$ cat config.mk
export PLATFORM = asap7
export DESIGN_NAME = dest_track_pipe
export DESIGN_NICKNAME = d
export VERILOG_FILES = /design/src/rtl/dest_track_pipe_pkg.sv /design/src/rtl/dest_stage_reg.sv /design/src/rtl/dest_track_pipe.sv
export SDC_FILE = /design/constraint.sdc
export NUM_CORES = 1
export LEC_CHECK = 0
export BUFFER_PORTS_ARGS = -buffer_cell BUFx2_ASAP7_75t_R
export CAP_MARGIN = 20
export CORE_ASPECT_RATIO = 0.75
export CORE_UTILIZATION = 35
export CORNER = BC
export CTS_BUF_LIST = BUFx16f_ASAP7_75t_R
export DETAILED_ROUTE_END_ITERATION = 7
export GPL_TIMING_DRIVEN = 0
export HOLD_SLACK_MARGIN = 6.0
export PLACE_DENSITY = 0.67
export SLEW_MARGIN = 15
export SYNTH_ARGS = -nofsm -noshare
export SYNTH_HDL_FRONTEND = slang
export SYNTH_SLANG_ARGS = --single-unit
$ cat constraint.sdc
# times in ps, capacitances in fF
create_clock -name clk -period 230 [get_ports clk]
set_clock_uncertainty 20 [all_clocks]
set_input_delay 34.5 -clock clk [delete_from_list [all_inputs] [get_ports clk]]
set_output_delay 34.5 -clock clk [all_outputs]
set_load 2 [all_outputs]
$ cat src/rtl/dest_track_pipe_pkg.sv
// Shared pipeline types for destination-register tracking.
// Stage record, bubble constant and sizing parameters.
package dest_track_pipe_pkg;

  localparam int REG_COUNT   = 16;
  localparam int STALL_CNT_W = 16;

  typedef struct packed {
    logic [3:0] dest;
    logic       wb_en;
  } stage_t;

  localparam stage_t BUBBLE = '{dest: 4'd0, wb_en: 1'b0};

  // One-hot of the destination, empty for non-writing entries.
  function automatic logic [REG_COUNT-1:0] dest_bit(stage_t s);
    dest_bit = '0;
    if (s.wb_en) dest_bit[s.dest] = 1'b1;
  endfunction

endpackage

$ cat src/rtl/dest_stage_reg.sv
// One pipeline stage register: {dest, wb_en}
// with load enable and asynchronous clear to a bubble.
module dest_stage_reg
  import dest_track_pipe_pkg::*;
(
  input  logic   clk,
  input  logic   rst,
  input  logic   en_i,
  input  stage_t d_i,
  output stage_t q_o
);

  stage_t stage_d, stage_q;

  always_comb begin
    stage_d = stage_q;
    if (en_i) stage_d = d_i;
  end

  always_ff @(posedge clk or posedge rst) begin
    if (rst) stage_q <= BUBBLE;
    else     stage_q <= stage_d;
  end

  assign q_o = stage_q;

endmodule

$ cat src/rtl/dest_track_pipe.sv
// Tracks destination registers in EXE/MEM/WB and
// counts hazard stall cycles for the hazard unit.
module dest_track_pipe
  import dest_track_pipe_pkg::*;
(
  input  logic                   clk,
  input  logic                   rst,
  input  logic [3:0]             ID_Dest,
  input  logic                   ID_WB_EN,
  input  logic                   hazard_detected,
  input  logic                   flush,
  input  logic                   freeze,
  input  logic                   stat_clr,
  output logic [3:0]             EXE_Dest,
  output logic [3:0]             MEM_Dest,
  output logic [3:0]             WB_Dest,
  output logic                   EXE_WB_EN,
  output logic                   MEM_WB_EN,
  output logic                   WB_WB_EN,
  output logic [REG_COUNT-1:0]   pending_mask,
  output logic [STALL_CNT_W-1:0] stall_count
);

  stage_t next_exe;
  stage_t exe_q, mem_q, wb_q;
  logic   adv;

  logic [STALL_CNT_W-1:0] stall_cnt_d, stall_cnt_q;

  assign adv = ~freeze;

  always_comb begin
    next_exe = BUBBLE;
    if (!(flush || hazard_detected)) begin
      next_exe.dest  = ID_Dest;
      next_exe.wb_en = ID_WB_EN;
    end
  end

  dest_stage_reg u_exe (
    .clk  (clk),
    .rst  (rst),
    .en_i (adv),
    .d_i  (next_exe),
    .q_o  (exe_q)
  );

  dest_stage_reg u_mem (
    .clk  (clk),
    .rst  (rst),
    .en_i (adv),
    .d_i  (exe_q),
    .q_o  (mem_q)
  );

  dest_stage_reg u_wb (
    .clk  (clk),
    .rst  (rst),
    .en_i (adv),
    .d_i  (mem_q),
    .q_o  (wb_q)
  );

  // Only a real stall counts: not frozen, not squashed.
  always_comb begin
    stall_cnt_d = stall_cnt_q;
    if (stat_clr) begin
      stall_cnt_d = '0;
    end else if (hazard_detected && !freeze && !flush
                 && stall_cnt_q != '1) begin
      stall_cnt_d = stall_cnt_q + 1'b1;
    end
  end

  always_ff @(posedge clk or posedge rst) begin
    if (rst) stall_cnt_q <= '0;
    else     stall_cnt_q <= stall_cnt_d;
  end

  assign EXE_Dest     = exe_q.dest;
  assign MEM_Dest     = mem_q.dest;
  assign WB_Dest      = wb_q.dest;
  assign EXE_WB_EN    = exe_q.wb_en;
  assign MEM_WB_EN    = mem_q.wb_en;
  assign WB_WB_EN     = wb_q.wb_en;
  assign stall_count  = stall_cnt_q;
  assign pending_mask = dest_bit(exe_q)
                      | dest_bit(mem_q)
                      | dest_bit(wb_q);

endmodule

After elaboration in Yosys (flattened, before gate mapping)
Index checks and enable logic that the tools add are counted.
- equal/unequal tests: 1
- add/sub/neg operators: 1
- bitwise operators: 2
- muxes and demuxes: 12
- $lt $le $gt $ge: 6
- reductions and logical operators: 10
- operators with widths (kind ; number):
    16-bit 2-to-1 mux ; 5
    16-bit OR ; 2
    16-bit by 1-bit adder with 16-bit output (second input constant) ; 1
    16-bit inequality test (second input constant) ; 1
    4-bit by 5-bit less-than comparator with 1-bit output (second input constant) ; 3
    1-bit demux with 4-bit select ; 3
    4-bit by 1-bit greater-or-equal comparator with 1-bit output (second input constant) ; 3
    1-bit logical AND ; 6
    5-bit 2-to-1 mux ; 1
    1-bit 2-to-1 mux ; 3
    1-bit zero test ; 2
    2-bit nonzero test ; 1
    1-bit logical OR ; 1
- register bits after elaboration: 31
- bits of input ports: 11
- output and inout bits: 47
- logic and storage cells: 39

Longest topological paths before layout
Gate-level depths: netlist (run 1).
- depth after elaboration: 7
- mapped depth: 6
- depth with buffers taken out: 5

Cells and area by module
From an unflattened synthesis (run 1), not the netlist that was laid out.
- cell total of the unflattened synthesis: 246
- area total of the unflattened synthesis: 29.510 µm²
- modules (own cells, without submodules) (module ; cells an instance ; area an instance (µm²) ; times used ; sequential area each (µm²)):
    dest_track_pipe ; 162 ; 18.969 ; 1 ; 6.065
    dest_stage_reg ; 28 ; 3.514 ; 3 ; 1.895

Least setup slack after synthesis (run 1)
OpenSTA, ideal clock, no wires.
- path type: register to register
- from: reg stall_cnt_q[2] (netlist: stall_count[2])
- to: reg stall_cnt_q[14] (netlist: stall_count[14])
- cell stages (with the launch flop): 7
- data arrival time: 204.7 ps
- required time: 204.1 ps
- slack: -0.7 ps
- library setup time: 5.9 ps
- buffers on the path: 1
- clock period less this slack: 230.7 ps
- cells stage by stage: DFFASRHQNx1 OR4x2 OR2x2 BUFx6f OR4x1 OR4x1 OA211x2
- word-level cells in the longest chain between the ends: 3
- elaborated cells between the ends (all ways): 6
- those cells by class: add/sub (1); eq/ne (1); mux (2); reduce/logical (2)
- ends and longest elaborated chain (what ; RTL line ; source):
    start: declaration ; dest_track_pipe.sv:28 ; logic [STALL_CNT_W-1:0] stall_cnt_d, stall_cnt_q;
    start signal: assignment ; dest_track_pipe.sv:77 ; else stall_cnt_q <= stall_cnt_d;
    16-bit by 1-bit adder with 16-bit output or 16-bit inequality test (tied branches) ; dest_track_pipe.sv:71, dest_track_pipe.sv:70 ;
    16-bit 2-to-1 mux or 1-bit logical AND (tied branches) ; dest_track_pipe.sv:69, dest_track_pipe.sv:70 ;
    16-bit 2-to-1 mux or 2-bit nonzero test (tied branches) ; - ;
Several ways; a longest one is shown, not always the timed one. The select of a mux whose other input is x is not followed.
A chain may end at the register's enable or synchronous reset.

Worst setup path in the final report (run 1)
- from: reg u_mem.stage_q, in the netlist u_mem.q_o[0]
- to: out pending_mask[2]
- word-level cells in the longest chain between the ends: 3
- ends and longest elaborated chain (what ; RTL line ; source):
    start: declaration ; dest_stage_reg.sv:13 ; stage_t stage_d, stage_q;
    start signal: assignment ; dest_stage_reg.sv:22 ; else stage_q <= stage_d;
    16-bit 2-to-1 mux ; dest_track_pipe_pkg.sv:18 ; if (s.wb_en) dest_bit[s.dest] = 1'b1;
    16-bit OR ; dest_track_pipe.sv:88 ; | dest_bit(mem_q)
    16-bit OR ; dest_track_pipe.sv:89 ; | dest_bit(wb_q);
    end: declaration ; dest_track_pipe.sv:20 ; output logic [REG_COUNT-1:0] pending_mask,
No other way between the ends.

==> results.cfg, run 1 <==
[critical_path]
cp.arrival_ps = 174
critical_path_buf_inv_count = 2
startpoint_type = register
end_kind = output pin
cp_slowest_cell = DFFASRHQNx1
path_cells = INVx2, AND3x2, AO33x2, AO21x1, BUFx2
cp_max_fo = 6
critPathMaxStageDelay_ps = 46
required_ps = 176
critPathKind = reg -> out
path_delay_family = compound AO/OA/AOI/OAI gates

[timing]
finalSetupViolCount = 0
slew_viol_final = 0
rsz0062_at_grt = true
fmax_mhz = 4375
post-route-period-util_pct = 99.38
relSlewSlack_pct = 37.63
tns_ps = 0
tightest_slew_ps = 199.6
finalHoldWorstSlack_ps = 7.046
min_period_ps = 228.6
hold_viol = 0

[logic_synthesis]
synth_area_leaders = DFFASRHQNx1, AND3x1, INVx1
synth-adder-area-share_pct = 0
synth_comb_area_leader = compound AO/OA/AOI/OAI gates
syn_area_um2 = 28.62
ys_async_sr_fraction_pct = 100.0
synth-seq-area-share_pct = 41.06
ys_types = 31
ys_top_cells_by_count = INVx1, DFFASRHQNx1, AND3x1
synth_xor_area_share_pct = 2.802
ys_ff_latch = 31
syn_area_per_cell_um2 = 0.1319
synth_most_common_cell = INVx1
synth.largest_area_cell = DFFASRHQNx1
synth.top_cell.area_share_pct = 41.06
ys.flop_type = DFFASRHQNx1
ys_warn_count = 1
synthSimpleGateAreaFrac_pct = 23.23
synthCells = 217
synth_compound_area_share_pct = 24.10

[power_and_ir_drop]
swShare_pct = 28.93
power_density_nw_per_um2 = 14310
finalPower_mw = 0.5657
intPower_mw = 0.4020
combPwrFrac_pct = 23.0
max-vdd-ir-drop_mv = 7.563
seqPwrFrac_pct = 26.9
p_leak_nw = 22.48
netSwitchingPower_mw = 0.1636
clockPowerShare_pct = 50.0

[detailed_routing]
first_pass_iters = 3
wl_per_cell_um = 1.786
vias_per_cell = 6.673
vias = 2589
finalWirelength_um = 693
drt-initial-drc-count = 69
final_antenna_net_count = 0
wl_m4_um = 69
drc_errors = 0
wl_m3_um = 314
wl_m2_um = 277

[global_route]
track_usage_pct = 7.048
grt_pass1_wl_um = 1117
grt_max_degree = 32
overflow = 0
grt_pass1_vias = 2347

[clocking]
cts_tree = done
cts_buffers = 5
cts_max_path_buffers = 2
htree_levels = 2
cts_root_buf = BUFx16f
clkSinkCount = 31
clock_latency_ps = 31
cts.clk_slew.worst_paths_ps = 8

[floorplanning]
rows = 28
start_util_pct = 36.51
die_height_um = 9.831
core_region_area_um2 = 78.38
die_w_um = 12.44
ios = 58
die_area_um2 = 122.3

[placement]
dp_hpwl_um = 531.2
io_buffers = 56
gpl.final_weighted_congestion = 0.6429

[finish]
fillers = 435
utilization_pct = 50.45
area_growth_pct = 38.15
antennaDiodeCount = 0
fin_nets = 344
drive_above_1_share_pct = 48.80

[hold_path]
hp-class = in -> reg

[job]
cap_violations = 0

[status]
status = finished clean
==> power by group through the flow <==
stage	logic [mW]	registers [mW]	clock network (mW)
2_1_floorplan	0.0805	0.153	0
3_3_place_gp	0.111	0.154	0
3_5_place_dp	0.112	0.155	0
4_1_cts	0.120	0.152	0.286
5_1_grt	0.136	0.153	0.293
6_report	0.130	0.152	0.283
==> timing repair <==
item                       in CTS  in global routing
pin swaps                       0                  5
hold endpoints to repair       10                  0
resized for setup              10                 10
setup buffers                   6                 11
hold buffers                    7                  0
setup endpoints to repair      19                 15
==> metrics by stage <==
step | instance area, um^2 | std cells | setup WS (ps)
3_3_place_gp | 35.65 | 359 | -9.151
2_1_floorplan | 29.93 | 247 | 0.9331
5_1_grt | 39.54 | 388 | -1.777
3_5_place_dp | 35.65 | 359 | -10.20
6_report | 39.54 | 388 | 1.426
4_1_cts | 38.58 | 378 | -0.001638
==> final cells by class <==
class / instances / area, um^2 / area share (%)
repair buffers: 80 / 6.094 / 15.41
flip-flops and latches: 31 / 11.75 / 29.72
inverters: 37 / 1.750 / 4.425
clock inverters: 1 / 0.04374 / 0.1106
clock buffers: 5 / 1.604 / 4.056
well taps: 56 / 1.633 / 4.130
plain buffers: 9 / 0.7436 / 1.881
multi-input cells: 138 / 14.57 / 36.84
tie cells: 31 / 1.356 / 3.429
==> cells in the final DEF, fill, tap and decap left out, types with 2 or more instances in the layout <==
cell type / n
AO33x2: 4
AO21x1: 17
OR3x1: 2
NAND2x1: 12
AO32x1: 9
AND2x2: 10
AO221x1: 2
OR5x1: 2
OA21x2: 14
OAI21x1: 3
XNOR2x2: 5
OA211x2: 5
BUFx16f: 5
BUFx3: 21
OR4x1: 4
INVx1: 29
NOR2x1: 7
OR3x2: 3
AND3x2: 7
OR2x2: 3
TIEHIx1: 31
AND3x1: 13
DFFASRHQNx1: 31
OR4x2: 4
AO22x1: 5
INVx2: 9
BUFx2: 67
OR3x4: 2
==> per-layer routing <==
metal	share of wire, %	GRT usage [%]	up-vias
M1	-	-	962
M2	40	17.33	1399
M3	45	12.90	182
M4	10	2.322	46
M5	4.5	2.105	0
M6	0	0	0
M7	0	0	-
==> kinds of logic after synthesis <==
logic type             count (synthesis)
AND/OR/NAND/NOR                       71
XOR/XNOR                               5
other                                  1
flip-flops                            31
AO/OA/AOI/OAI                         62
buffers and inverters                 47
==> registers in the layout (all words and copies together), names as in the netlist <==
signal	count
stall_count	16
u_exe.q_o	5
u_mem.q_o	5
u_wb.q_o	5
==> worst paths after layout <==
path	from	endpoint	slack, ps	cells after the start
worst max-delay path	u_mem.q_o[0]	pending_mask[2]	1	5
worst min-delay path	stat_clr	stall_count[15]	7	3
worst max register to register	stall_count[11]	stall_count[1]	6	5
worst min register to register	u_mem.q_o[0]	u_mem.q_o[0]	30	2
max in group asynchronous	rst	u_exe.q_o[1]	124	2
min in group asynchronous	rst	stall_count[15]	34	2
==> worst min-delay path, stage by stage <==
cell and delay (ps):
BUFx2 10, BUFx2 15, NOR2x1 9
No activity file was read; power rests on OpenSTA's default activity.
==> inputs of run 2 (changes only) <==
--- a/config.mk
+++ b/config.mk
@@ -5,16 +5,17 @@
 export SDC_FILE = /design/constraint.sdc
 export NUM_CORES = 1
 export LEC_CHECK = 0
+export ABC_AREA = 1
 export BUFFER_PORTS_ARGS = -buffer_cell BUFx2_ASAP7_75t_R
 export CAP_MARGIN = 20
-export CORE_ASPECT_RATIO = 0.75
+export CORE_ASPECT_RATIO = 1.1
 export CORE_UTILIZATION = 35
 export CORNER = BC
 export CTS_BUF_LIST = BUFx16f_ASAP7_75t_R
 export DETAILED_ROUTE_END_ITERATION = 7
 export GPL_TIMING_DRIVEN = 0
 export HOLD_SLACK_MARGIN = 6.0
-export PLACE_DENSITY = 0.67
+export PLACE_DENSITY = 0.66
 export SLEW_MARGIN = 15
 export SYNTH_ARGS = -nofsm -noshare
 export SYNTH_HDL_FRONTEND = slang
==> run 2 against run 1 <==
  * Synthesized area rose by 18%
  * Wire length rose by 13%
  * Hold slack improved by 3.3 ps
  * Setup slack improved by 5.0 ps
  * Total power rose by 0.84%
  * Final area rose by 13%
  * Critical path depth did not move
  * Cell count rose by 18%
  * Critical path type unchanged
  * Highest routed layer unchanged
==> results.cfg, run 2 <==
[critical_path]
r2r_cells = 7
critPathKind = reg -> out
r2r-end = stall_count[10]
worstSetupStartpoint = u_exe.q_o[0]
crit_end = pending_mask[15]
cp_max_fo = 7
cp.arrival_ps = 169
ff2ff_setup_slack_ps = 13
end_kind = output pin
reg2reg_from = stall_count[0]
startpoint_type = register
required_ps = 176

[logic_synthesis]
syn_area_per_cell_um2 = 0.1228
synth.largest_area_cell = DFFASRHQNx1
ys_top_cells_by_count = AND3x1, INVx1, NOR2x1
synth_area_leaders = DFFASRHQNx1, AND3x1, NOR2x1
synth.top_cell.area_share_pct = 34.67
ys.flop_type = DFFASRHQNx1
ys_warn_count = 1
ys_types = 22
ys_ff_latch = 31
synth-seq-area-share_pct = 34.67
synth_most_common_cell = AND3x1
ys_async_sr_fraction_pct = 100.0
syn_area_um2 = 33.90
synthCells = 276

[power_and_ir_drop]
p_leak_nw = 25.47
max-vdd-ir-drop_mv = 4.498
power_density_nw_per_um2 = 12710

[detailed_routing]
drc_errors = 0
vias_per_cell = 6.212
first_pass_iters = 3
final_antenna_net_count = 0
drt-initial-drc-count = 51
wl_per_cell_um = 1.710
vias = 2845
finalWirelength_um = 783

[timing]
min_period_ps = 223.6
slew_viol_final = 0
fmax_mhz = 4473
relSlewSlack_pct = 39.12
setup_ws_ps = 6.412
post-route-period-util_pct = 97.21
hold_viol = 0
tns_ps = 0
tightest_slew_ps = 194.8
finalSetupViolCount = 0
rsz0062_at_grt = false

[finish]
drive_above_1_share_pct = 31.77
fin_nets = 396
fillers = 526
utilization_pct = 48.07
mostFrequentLayoutCells = BUFx2, AND3x1, NOR2x1
area_growth_pct = 32.35
instances_no_fill = 458
antennaDiodeCount = 0
largest_reg_flops = 16
final_common_cell = BUFx2
stdcell_area_um2 = 44.86

[clocking]
cts_root_buf = BUFx16f
htree_levels = 2
cts_tree = done
cts_max_path_buffers = 2
cts_buffers = 5
cts.clk_slew.worst_paths_ps = 7
clkSinkCount = 31
clock_latency_ps = 31

[placement]
gpl.final_weighted_congestion = 0.5271
numPlacedInstances = 435
io_buffers = 55
dp_hpwl_um = 601.3
placed_area_um2 = 41.38
place_ws_ps = 14.19

[floorplanning]
core_region_area_um2 = 93.33
ios = 58
rows = 37
die_w_um = 11.38
die_area_um2 = 140.3
die_height_um = 12.32
start_util_pct = 36.32

[status]
status = finished clean

[global_route]
overflow = 0
grt_pass1_wl_um = 1273
track_usage_pct = 7.143
grt_max_degree = 32
grt_pass1_vias = 2650

[job]
cap_violations = 0

[hold_path]
min_from = freeze
hp-class = in -> reg
-- run 2: cell types whose count changed in the layout (fill, tap and decap cells not counted), moves of 6 or more --
cell / previous run / this run
OR3x1: 2 / 17
AND5x1: 0 / 12
NOR2x1: 7 / 36
AND3x1: 13 / 40
NAND2x1: 12 / 19
INVx3: 0 / 6
AND2x2: 10 / 0
OA21x2: 14 / 0
AOI21x1: 1 / 11
OAI21x1: 3 / 11
-- run 2: final cells by class --
cell class | instances | area [um^2] | area share [%]
multi-input cells | 191 | 19.29 | 43.00
tie cells | 31 | 1.356 | 3.022
repair buffers | 72 | 5.409 | 12.06
flip-flops and latches | 31 | 11.75 | 26.19
clock buffers | 5 | 1.604 | 3.575
clock inverters | 1 | 0.04374 | 0.09750
plain buffers | 13 | 1.210 | 2.697
inverters | 40 | 2.041 | 4.550
well taps | 74 | 2.158 | 4.810
-- run 2: stage by stage --
stage / power (mW) / hold slack [ps]
after floorplan: 0.2437 / 21.08
after global placement: 0.2739 / 23.96
after detailed placement: 0.2749 / 25.07
after CTS: 0.5688 / 10.46
after global routing: 0.5885 / 10.20
final: 0.5704 / 10.39
-- run 2: worst min path at each step --
stage | to | slack [ps] | cells after the start
global route | u_mem.q_o[2] | 10 | 3
detailed placement | stall_count[15] | 25 | 1
global placement | stall_count[15] | 24 | 1
floorplan | u_exe.q_o[0] | 21 | 1
CTS | u_mem.q_o[1] | 10 | 3
finish | u_mem.q_o[1] | 10 | 3
-- run 2: repair_timing --
action | 4_1_cts | 5_1_grt
gates resized for setup | 10 | 20
hold endpoints to repair | 6 | 0
cloned | 0 | 0
setup buffers | 7 | 4
pin swaps | 0 | 0
setup endpoints to repair | 15 | 15
hold buffers | 6 | 0
-- run 2: cell families after synthesis --
kind of cell	count (synthesis)	synth area share [%]
simple gates	145	41.38
flops	31	34.67
buf+inv	53	8.559
other cells	1	0.1290
xor+xnor	5	2.366
compound gates	41	12.90
-- run 2: power breakdown --
group	switching (mW)	internal [mW]	leakage (nW)
Sequential	0.0110	0.141	3.18
Combinational	0.0837	0.0510	20.6
Clock	0.0856	0.198	1.65
-- run 2: critical path: stages (launching register included) --
cell,delay (ps)
DFFASRHQNx1,46
INVx2,17
AND3x2,28
AND3x1,19
OR3x1,12
BUFx2,15
-- run 2: per-layer routing --
layer  vias to the layer above  routed length [um]  track usage (%)
M7                           -                   0                0
M1                        1116                   -                -
M6                           0                   0                0
M5                           0                  25            2.382
M3                         162                 393            14.57
M4                          27                  85            2.738
M2                        1540                 279            15.23
==> inputs of run 3 (changes only) <==
--- a/config.mk
+++ b/config.mk
@@ -15,8 +15,10 @@
 export DETAILED_ROUTE_END_ITERATION = 7
 export GPL_TIMING_DRIVEN = 0
 export HOLD_SLACK_MARGIN = 6.0
-export PLACE_DENSITY = 0.66
+export PLACE_DENSITY = 0.65
 export SLEW_MARGIN = 15
 export SYNTH_ARGS = -nofsm -noshare
 export SYNTH_HDL_FRONTEND = slang
+export SYNTH_HIERARCHICAL = 1
+export SYNTH_MINIMUM_KEEP_SIZE = 0
 export SYNTH_SLANG_ARGS = --single-unit
==> run 3 against run 2 <==
  * Global-route usage shrank 0.60 points
  * Final area grew 15%
  * Combinational power grew 41%
  * Critical path depth grew 1
  * Fmax shrank 1.9%
  * Cell count grew 15%
  * Total power grew 14%
  * Critical endpoint is now pending_mask[10]
  * Largest cell class unchanged
==> results.cfg, run 3 <==
[floorplanning]
rows = 40
die_area_um2 = 154.8
die_w_um = 11.96
start_util_pct = 35.75
die_height_um = 12.95
core_region_area_um2 = 106.7
ios = 58

[job]
cap_violations = 0

[logic_synthesis]
ys.flop_type = DFFASRHQNx1
synth_most_common_cell = INVx1
synthSimpleGateAreaFrac_pct = 45.28
syn_area_per_cell_um2 = 0.1189
ys_async_sr_fraction_pct = 100.0
synth_area_leaders = DFFASRHQNx1, AND3x1, NAND2x1
ys_top_cells_by_count = INVx1, AND3x1, NAND2x1
synth.largest_area_cell = DFFASRHQNx1
synth_xor_area_share_pct = 2.102
syn_area_um2 = 38.16
synth_comb_area_leader = simple AND/OR/NAND/NOR gates
synth_compound_area_share_pct = 10.93
ys_ff_latch = 31
synth.top_cell.area_share_pct = 30.80
synth-seq-area-share_pct = 30.80
ys_warn_count = 35
synthCells = 321
synth-adder-area-share_pct = 0
ys_types = 23

[timing]
fmax_mhz = 4389
finalSetupViolCount = 0
relSlewSlack_pct = 68.13
min_period_ps = 227.8
hold_viol = 0
rsz0062_at_grt = true
tightest_slew_ps = 102.0
slew_viol_final = 0
post-route-period-util_pct = 99.06

[clocking]
htree_levels = 2
cts_max_path_buffers = 2
cts_tree = done
cts_root_buf = BUFx16f
cts_buffers = 5
clkSinkCount = 31
clock_latency_ps = 32
cts.clk_slew.worst_paths_ps = 7

[power_and_ir_drop]
netSwitchingPower_mw = 0.2211
seqPwrFrac_pct = 25.8
intPower_mw = 0.4290
clockPowerShare_pct = 45.0
power_density_nw_per_um2 = 12570
max-vdd-ir-drop_mv = 5.301
p_leak_nw = 32.11
swShare_pct = 34.01
combPwrFrac_pct = 29.2

[critical_path]
r2r-end = stall_count[15]
ff2ff_setup_slack_ps = 10
r2r_cells = 7
critPathKind = reg -> out
end_kind = output pin
cp.arrival_ps = 173
reg2reg_from = stall_count[1]
required_ps = 176
cp_max_fo = 5
startpoint_type = register

[hold_path]
holdPathStages = 4
whs_endpoint = u_exe/q_o[1]
min_from = ID_Dest[0]
hp-class = in -> reg

[finish]
instances_no_fill = 525
utilization_pct = 48.47
final_common_cell = BUFx2
antennaDiodeCount = 0
stdcell_area_um2 = 51.73
largest_reg_flops = 16
fin_nets = 455
drive_above_1_share_pct = 38.20
mostFrequentLayoutCells = BUFx2, AND3x1, NAND2x1
area_growth_pct = 35.57

[global_route]
m3_usage_pct = 13.47
grt_use_m4_pct = 2.119
top_usage_layer = M2
grt_max_degree = 17
grt_pass1_vias = 2787
grt_pass1_wl_um = 1292
track_usage_pct = 6.546
globalRoutem2Util_pct = 14.26
overflow = 0

[placement]
dp_hpwl_um = 647.3
placed_area_um2 = 45.82
io_buffers = 57
gpl.final_weighted_congestion = 0.5262
numPlacedInstances = 485

[detailed_routing]
vias = 3074
first_pass_iters = 4
drt-initial-drc-count = 88
drc_errors = 0
final_antenna_net_count = 0
finalWirelength_um = 820
wl_per_cell_um = 1.562
vias_per_cell = 5.855

[status]
status = finished clean
[run 3: stage by stage]
step / hold slack (ps) / setup slack, ps / total power [mW] / setup TNS, ps
finish: 7.897 / 2.159 / 0.6501 / 0
global route: 7.165 / -3.451 / 0.6729 / -14.95
detailed placement: 18.66 / 1.684 / 0.3228 / 0
floorplan: 12.29 / 18.23 / 0.2857 / 0
global placement: 18.38 / 1.522 / 0.3207 / 0
CTS: 7.079 / 0.05157 / 0.6299 / 0
[run 3: power by group through the flow]
stage               sequential [mW]  combinational (mW)  clock, mW
floorplan                     0.168               0.117          0
finish                        0.168               0.190      0.292
global placement              0.170               0.151          0
detailed placement            0.170               0.152          0
global route                  0.168               0.200      0.305
CTS                           0.170               0.164      0.297
[run 3: what timing repair did]
item / in CTS / in global routing
resized for setup: 42 / 14
gates cloned: 0 / 0
endpoints found under the setup margin: 16 / 31
pin swaps: 0 / 4
hold buffers: 2 / 0
setup buffers: 9 / 25
hold endpoints to repair: 15 / 0
[run 3: kinds of logic (layout without fill, tap and decap cells)]
group / after synthesis / in the layout
buffers and inverters: 70 / 167
AND/OR/NAND/NOR: 176 / 176
other: 4 / 31
AO/OA/AOI/OAI: 35 / 35
flip-flops: 31 / 31
XOR/XNOR: 5 / 5
[run 3: per-layer routing]
metal	routed length [um]	share of wire, %	vias to the layer above
M4	69	8.4	30
M1	-	-	1250
M5	24	2.9	0
M6	0	0	0
M3	421	51	149
M7	0	0	-
M2	305	37	1645
[run 3: worst max path at each step]
stage | start | to | slack [ps] | cells past startpoint
3_3_place_gp | stall_count[1] | stall_count[9] | 2 | 6
3_5_place_dp | stall_count[1] | stall_count[12] | 2 | 6
6_report | u_mem/q_o[1] | pending_mask[10] | 2 | 6
2_1_floorplan | stall_count[1] | stall_count[15] | 18 | 7
5_1_grt | u_mem/q_o[1] | pending_mask[2] | -3 | 6
4_1_cts | u_mem/q_o[1] | pending_mask[2] | 0.05 | 6
[run 3: worst max-delay path: stages, from the launching register on]
cell and delay [ps]:
DFFASRHQNx1 44, INVx2 18, INVx2 12, AND3x4 21
AND3x1 11, OR3x1 20, BUFx3 14
[run 3: area by class of cell]
type | instances | area, um^2
buffer | 7 | 1.239
clock buffer | 5 | 1.604
clock inverter | 3 | 0.1604
fill | 559 | 55.00
inverter | 59 | 3.149
multi-input combinational | 216 | 22.74
sequential | 31 | 11.75
tap | 80 | 2.333
tie | 31 | 1.356
timing repair buffer | 93 | 7.392
